[config.mk]
export PLATFORM = ihp-sg13g2
export DESIGN_NAME = dmem_arbiter
export DESIGN_NICKNAME = d
export VERILOG_FILES = /design/src/rtl/dmem_arbiter.sv
export SDC_FILE = /design/constraint.sdc
export NUM_CORES = 1
export LEC_CHECK = 0
export BUFFER_PORTS_ARGS = -buffer_cell sg13g2_buf_2
export CORE_MARGIN = 24
export CORE_UTILIZATION = 35
export DETAILED_ROUTE_END_ITERATION = 16
export PLACE_DENSITY = 0.6
export RECOVER_POWER = 25
export SKIP_CTS_REPAIR_TIMING = 1
export SYNTH_ARGS = -nofsm -noshare
export SYNTH_HDL_FRONTEND = slang
export SYNTH_SLANG_ARGS = --single-unit
[constraint.sdc]
create_clock -name clk -period 2 [get_ports clk]
set_clock_uncertainty 0.1 [all_clocks]
set_input_delay 0.3 -clock clk [delete_from_list [all_inputs] [get_ports clk]]
set_output_delay 0.3 -clock clk [all_outputs]
set_load 0.03 [all_outputs]
[src/rtl/dmem_arbiter.sv]
// Data-memory arbiter: shares one single-port memory between the CPU MEM stage (port C)
// and a DMA/loader master (port D). Port C has priority; a wait counter forces D through
// after MAX_WAIT cycles of waiting. Memory commands are registered; read data is bypassed
// from mem_rdata during the rvalid cycle and held afterwards.
module dmem_arbiter #(
  parameter int unsigned AW       = 32,
  parameter int unsigned DEPTH    = 256,
  parameter int unsigned READ_LAT = 1,
  parameter int unsigned MAX_WAIT = 8
) (
  input  logic          clk,
  input  logic          reset,
  input  logic          c_req,
  input  logic          c_we,
  input  logic [AW-1:0] c_addr,
  input  logic [31:0]   c_wdata,
  output logic          c_gnt,
  output logic          c_rvalid,
  output logic [31:0]   c_rdata,
  output logic          c_err,
  output logic          cpu_stall,
  input  logic          d_req,
  input  logic          d_we,
  input  logic [AW-1:0] d_addr,
  input  logic [31:0]   d_wdata,
  output logic          d_gnt,
  output logic          d_rvalid,
  output logic [31:0]   d_rdata,
  output logic          d_err,
  output logic          mem_rd,
  output logic          mem_wr,
  output logic [AW-1:0] mem_addr,
  output logic [31:0]   mem_wdata,
  input  logic [31:0]   mem_rdata
);

  localparam int unsigned WW = AW - 2;
  localparam int unsigned CW = $clog2(MAX_WAIT + 1);
  localparam logic [WW-1:0] DepthIdx = WW'(DEPTH);
  localparam logic [CW-1:0] MaxWait  = CW'(MAX_WAIT);
  localparam logic [2:0]    ReadLat  = 3'(READ_LAT);

  typedef enum logic [1:0] {StIdle, StIssue, StWait} state_e;

  state_e          state_q, state_d;
  logic            owner_q, owner_d;  // 0 = port C, 1 = port D
  logic [2:0]      lat_cnt_q, lat_cnt_d;
  logic [CW-1:0]   wait_cnt_q, wait_cnt_d;
  logic            mem_rd_q, mem_rd_d, mem_wr_q, mem_wr_d;
  logic [AW-1:0]   mem_addr_q, mem_addr_d;
  logic [31:0]     mem_wdata_q, mem_wdata_d;
  logic            c_gnt_q, c_gnt_d, d_gnt_q, d_gnt_d;
  logic            c_err_q, c_err_d, d_err_q, d_err_d;
  logic            c_rvalid_q, c_rvalid_d, d_rvalid_q, d_rvalid_d;
  logic [31:0]     c_rdata_q, c_rdata_d, d_rdata_q, d_rdata_d;

  logic            sel_c, sel_d, req_we, req_oor;
  logic [AW-1:0]   req_addr;
  logic [31:0]     req_wdata;

  // Arbitration on the live requests; only acted upon in StIdle.
  always_comb begin
    sel_c = 1'b0;
    sel_d = 1'b0;
    if (d_req && (wait_cnt_q == MaxWait)) begin
      sel_d = 1'b1;
    end else if (c_req) begin
      sel_c = 1'b1;
    end else if (d_req) begin
      sel_d = 1'b1;
    end
    req_we    = sel_d ? d_we    : c_we;
    req_addr  = sel_d ? d_addr  : c_addr;
    req_wdata = sel_d ? d_wdata : c_wdata;
    req_oor   = (req_addr[AW-1:2] >= DepthIdx);
  end

  // Starvation counter for port D: saturates while D waits, clears on grant or idle.
  always_comb begin
    wait_cnt_d = wait_cnt_q;
    if (!d_req || d_gnt_q) begin
      wait_cnt_d = '0;
    end else if (wait_cnt_q != MaxWait) begin
      wait_cnt_d = wait_cnt_q + 1'b1;
    end
  end

  // FSM next state and registered command/handshake outputs.
  always_comb begin
    state_d     = state_q;
    owner_d     = owner_q;
    lat_cnt_d   = lat_cnt_q;
    mem_rd_d    = 1'b0;
    mem_wr_d    = 1'b0;
    mem_addr_d  = mem_addr_q;
    mem_wdata_d = mem_wdata_q;
    c_gnt_d     = 1'b0;
    d_gnt_d     = 1'b0;
    c_err_d     = 1'b0;
    d_err_d     = 1'b0;
    c_rvalid_d  = 1'b0;
    d_rvalid_d  = 1'b0;
    c_rdata_d   = c_rdata_q;
    d_rdata_d   = d_rdata_q;
    unique case (state_q)
      StIdle: begin
        if (sel_c || sel_d) begin
          owner_d     = sel_d;
          mem_addr_d  = req_addr;
          mem_wdata_d = req_wdata;
          mem_rd_d    = !req_we && !req_oor;
          mem_wr_d    = req_we && !req_oor;
          c_gnt_d     = sel_c;
          d_gnt_d     = sel_d;
          c_err_d     = sel_c && req_oor;
          d_err_d     = sel_d && req_oor;
          state_d     = StIssue;
        end
      end
      StIssue: begin
        // Only an in-range read raised mem_rd; writes and errors finish here.
        if (mem_rd_q) begin
          lat_cnt_d = ReadLat;
          state_d   = StWait;
          if (ReadLat == 3'd1) begin
            c_rvalid_d = !owner_q;
            d_rvalid_d = owner_q;
          end
        end else begin
          state_d = StIdle;
        end
      end
      StWait: begin
        lat_cnt_d = lat_cnt_q - 3'd1;
        // rvalid is registered, so raise it one cycle ahead of the final wait cycle.
        if (lat_cnt_q == 3'd2) begin
          c_rvalid_d = !owner_q;
          d_rvalid_d = owner_q;
        end
        if (lat_cnt_q == 3'd1) begin
          if (owner_q) begin
            d_rdata_d = mem_rdata;
          end else begin
            c_rdata_d = mem_rdata;
          end
          state_d = StIdle;
        end
      end
      default: state_d = StIdle;
    endcase
  end

  // State and output registers; async reset drops any in-flight access.
  always_ff @(posedge clk or negedge reset) begin
    if (!reset) begin
      state_q     <= StIdle;
      owner_q     <= 1'b0;
      lat_cnt_q   <= '0;
      wait_cnt_q  <= '0;
      mem_rd_q    <= 1'b0;
      mem_wr_q    <= 1'b0;
      mem_addr_q  <= '0;
      mem_wdata_q <= '0;
      c_gnt_q     <= 1'b0;
      d_gnt_q     <= 1'b0;
      c_err_q     <= 1'b0;
      d_err_q     <= 1'b0;
      c_rvalid_q  <= 1'b0;
      d_rvalid_q  <= 1'b0;
      c_rdata_q   <= '0;
      d_rdata_q   <= '0;
    end else begin
      state_q     <= state_d;
      owner_q     <= owner_d;
      lat_cnt_q   <= lat_cnt_d;
      wait_cnt_q  <= wait_cnt_d;
      mem_rd_q    <= mem_rd_d;
      mem_wr_q    <= mem_wr_d;
      mem_addr_q  <= mem_addr_d;
      mem_wdata_q <= mem_wdata_d;
      c_gnt_q     <= c_gnt_d;
      d_gnt_q     <= d_gnt_d;
      c_err_q     <= c_err_d;
      d_err_q     <= d_err_d;
      c_rvalid_q  <= c_rvalid_d;
      d_rvalid_q  <= d_rvalid_d;
      c_rdata_q   <= c_rdata_d;
      d_rdata_q   <= d_rdata_d;
    end
  end

  assign mem_rd    = mem_rd_q;
  assign mem_wr    = mem_wr_q;
  assign mem_addr  = mem_addr_q;
  assign mem_wdata = mem_wdata_q;
  assign c_gnt     = c_gnt_q;
  assign d_gnt     = d_gnt_q;
  assign c_err     = c_err_q;
  assign d_err     = d_err_q;
  assign c_rvalid  = c_rvalid_q;
  assign d_rvalid  = d_rvalid_q;
  // Memory data is only valid during the rvalid cycle, so pass it straight through then.
  assign c_rdata   = c_rvalid_q ? mem_rdata : c_rdata_q;
  assign d_rdata   = d_rvalid_q ? mem_rdata : d_rdata_q;
  assign cpu_stall = c_req & ~((c_gnt_q & c_we) | c_rvalid_q | c_err_q);

endmodule
# == After elaboration in Yosys (flattened, before gate mapping) ==
# Index checks and enable logic that the tools add are counted.
# word_totals
register_bits,146
out_inout_bits,137
# op_classes
n_addsub,2
n_lt_le_gt_ge,1
n_eq_ne,9
n_mux,36
n_bitwise,6
reduce_logical,19
# ops
op,count
$mux W32,4
$ge A30 B9 Y1 const B,1
$mux W1,22
$mux W4,2
$mux W2,3
$ne A2 B2 Y1 const B,3
$pmux W2 S3,1
$pmux W3 S2,1
$reduce_and A2 Y1,3
$reduce_and A3 Y1,2
$logic_and A1 B1 Y1,5
$add A4 B1 Y4 const B,1
$eq A4 B4 Y1 const B,1
$logic_not A1 Y1,4
$ne A4 B4 Y1 const B,1
$pmux W1 S2,2
$reduce_bool A2 Y1,2
$eq A3 B1 Y1 const B,1
$eq A3 B2 Y1 const B,1
$mux W3,1
$sub A3 B1 Y3 const B,1
$and A1 B1 Y1,2
$eq A2 B1 Y1 const B,1
$eq A2 B2 Y1 const B,1
other kinds (4),7

# == Longest topological paths before layout ==
# logic_depth
depth_word,9
ltp_mapped,8

# == Least setup slack after synthesis ==
# No wires, ideal clock.
# synth_timing
path_type,register -> output
start,register c_rvalid_q (netlist: c_rvalid)
end,output cpu_stall
arrival_time_ns,1.045
required_ns,1.600
setup_slack_ns,0.555
stages_incl_launch_ff,4
n_path_buf,2
path_cell_list,dfrbpq_1 -> buf_1 -> buf_1 -> nor4_1
# synth_between
elab_chain_len,4
# synth_rtl
item,line,rtl
"start, declared",54,"logic c_rvalid_q, c_rvalid_d, d_rvalid_q, d_rvalid_d;"
"start signal, assigned",185,c_rvalid_q <= c_rvalid_d;
$or A1 B1 Y1 (2 in series),205,assign cpu_stall = c_req & ~((c_gnt_q & c_we) | c_rvalid_q | c_err_q);
$not A1 Y1,205,
$and A1 B1 Y1,205,
"end, declared",21,"output logic cpu_stall,"
# No other way between the ends.

# == Worst setup path in the final report ==
# layout_timing
start,register c_rvalid_q (netlist: c_rvalid)
end,output c_rdata[26]
# layout_between
elab_chain_len,1
# layout_rtl
item,line,rtl
$mux W32,203,assign c_rdata = c_rvalid_q ? mem_rdata : c_rdata_q;
"end, declared",19,"output logic [31:0] c_rdata,"
# No other way between the ends.

==> results.toml <==
[status]
status = "finished with violations"
violations = "fanout limit"

[routing]
wl_metal2_mm = 15.81
drc = 0
route.detailed.wl_per_inst_um = 36.14
wl_metal3_mm = 17.44
final_antenna_net_count = 0
viasPerCell = 5.652
dr.first_iter.drc_count = 182
dr_wl_metal4_um = 134
num_vias = 5222
first_pass_iters = 4
routed_wl_mm = 33.39

[sta]
min_period_over_period_pct = 86.62
hold_violations = 0
tns_ps = 0
maxSlewViolCount = 0
setup_viol = 0
tightestPinTransition_ps = 271.1
drv_fanout = 1
finalCriticalPeriod_ps = 1732
rsz0062_at_grt = "false"
max_freq_ghz = 0.5772
slew_headroom_pct = 89.19

[worst_setup_path]
critPathRequiredTime_ps = 1600
critPathCaptureType = "primary output"
crit_type = "flop to primary output"
worstPathArrival_ps = 1330
cp-start-kind = "flop"
crit_path_max_fanout = 8

[global_route]
grt_max_degree = 17
grt_pass1_vias = 6241
grt-ovfl-total = 0
grt_pass1_wl_mm = 47.64
grt_usage_pct = 7.335
antenna_found_initial = 0

[cells_and_area]
ff_latch_area_sq_mm = 0.007152
nNetsFinal = 1078
drive_above_1_share_pct = 40.69
fillers = 2103
final_common_cell = "buf_2"
syn_to_final_growth_pct = 31.50
final_cell_mix = "buf_2 (310), mux2_1 (251), dfrbpq_1 (146), buf_1 (62), buf_8 (33)"
finalInstanceArea_sq_mm = 0.01753
multi_input_area_sq_mm = 0.005454
diodes = 0

[clocking]
root_buffer = "buf_8"
clockBufferDepth = 3
cts.htree.levels = 5
numCtsBuffers = 49
clock_latency_ps = 370
cts_tree = "done"
clk_pin_slew_ps = 20
numClockSinks = 146

[placed_design]
dp_hpwl_mm = 27.55
port_buffers = 302
gp_congestion = 0.6114
placed_cell_area_sq_mm = 0.01595

[logic_synthesis]
ys_seq_elements = 146
syn-cell-area_sq_mm = 0.01333
synth_top_cell_by_area = "dfrbpq_1"
synth_cell_types = 35
mappedNetlistNets = 685
synth_area_leaders = "dfrbpq_1 (54%), mux2_1 (34%), buf_8 (2.8%)"
synthCells = 519
yosysWarnings = 1
avgSynthCellArea_sq_um = 25.68
synthFlopType = "dfrbpq_1"
synth_top_area_share_pct = 53.67
ys_seq_area_share_pct = 53.67

[die]
core_sq_mm = 0.03683
die_y_um = 243.1
start_util_pct = 36.18
chipWidth_um = 243.1
rows = 50
dieArea_sq_mm = 0.05911
tap_cells = 0
io_pins = 303

[power]
power_density_mw_per_mm2 = 506.6
leakagePower_nw = 1342
p_clk_share_pct = 38.5
intPower_w = 0.007166
p_comb_share_pct = 12.0
p_sw_w = 0.001710
sw_frac_of_total_pct = 19.26
peakVddDrop_uv = 8545
seq_power_share_pct = 49.5

[hold_path]
min_path_type = "primary input to flop"

[job]
cap_violations = 0
flip-flops by register name, summed over array words and instances, names as in the netlist:
signal	cells
c_rdata_q	32
c_gnt	1
d_gnt	1
mem_wr	1
mem_addr	32
mem_rd	1
wait_cnt_q	4
d_rdata_q	32
state_q	2
c_err	1
lat_cnt_q	3
owner_q	1
c_rvalid	1
mem_wdata	32
d_rvalid	1
d_err	1
cell type report:
type	count	area share (%)
clock buffer	49	8.583
inverter	6	0.1864
clock inverter	14	0.4348
multi-input combinational	334	31.12
timing repair buffer	375	18.86
sequential	146	40.81
final timing paths:
kind / from / endpoint / slack (ps) / depth (start not counted)
worst max-delay path: c_rvalid / c_rdata[26] / 270 / 4
worst min-delay path: mem_rdata[24] / d_rdata_q[24] / 50 / 2
worst max register to register: wait_cnt_q[0] / mem_wdata[31] / 460 / 7
worst min register to register: d_gnt / wait_cnt_q[0] / 180 / 1
max in group asynchronous: reset / mem_wdata[17] / 1110 / 3
min in group asynchronous: reset / d_rvalid / 180 / 1
logic make-up (layout without fill, tap and decap cells):
group,Yosys count,after routing,share of synthesized area [%]
xor+xnor,3,3,0.3268
simple gates,60,60,4.384
buf+inv,39,444,5.378
mux,258,258,35.22
compound gates,13,13,1.021
flops,146,146,53.67
worst max-delay path: stages (launching register included):
cell and delay, ps:
dfrbpq_1 250, buf_2 200, buf_2 200, mux2_1 190, buf_2 120
metal layers:
metal	share of wire (%)	GRT usage, %	vias up
Metal5	0	0	-
Metal2	47	15.67	2405
Metal4	0.40	0	0
Metal1	-	-	2786
Metal3	52	13.79	31
synthesized netlist by cell type (all sizes together), types with 2 or more instances:
cell and instances:
mux2 258, nand2 8, a21oi 3, xnor2 2
nor4 9, o21ai 6, a22oi 2, and2 5
nor2b 8, dfrbpq 146, nor3 5, nand2b 3
and4 2, inv 6, nand3 3, nor2 11
buf 33, or3 3
metrics by stage:
step           setup slack [ps]  total power [W]  utilization, %  hold WS [ps]  std cells
5_1_grt                   123.4         0.009166           47.58         20.78        924
3_5_place_dp              376.6         0.005502           43.31         172.3        861
3_3_place_gp              411.9         0.005501           43.31         181.0        861
2_1_floorplan             554.6         0.005035               -         177.7        519
6_report                  267.6         0.008878           47.58         48.46        924
4_1_cts                   182.6         0.008945           47.60         18.01        924
power by group through the flow:
stage                     registers [W]  clock network [W]  logic [W]
after global routing            0.00442            0.00361    0.00114
after floorplan                 0.00465                  0   0.000383
after global placement          0.00443                  0    0.00107
after CTS                       0.00440            0.00347    0.00108
after detailed placement        0.00441                  0    0.00109
final                           0.00439            0.00342    0.00107
Note: power is estimated with default switching activity, not from simulation.
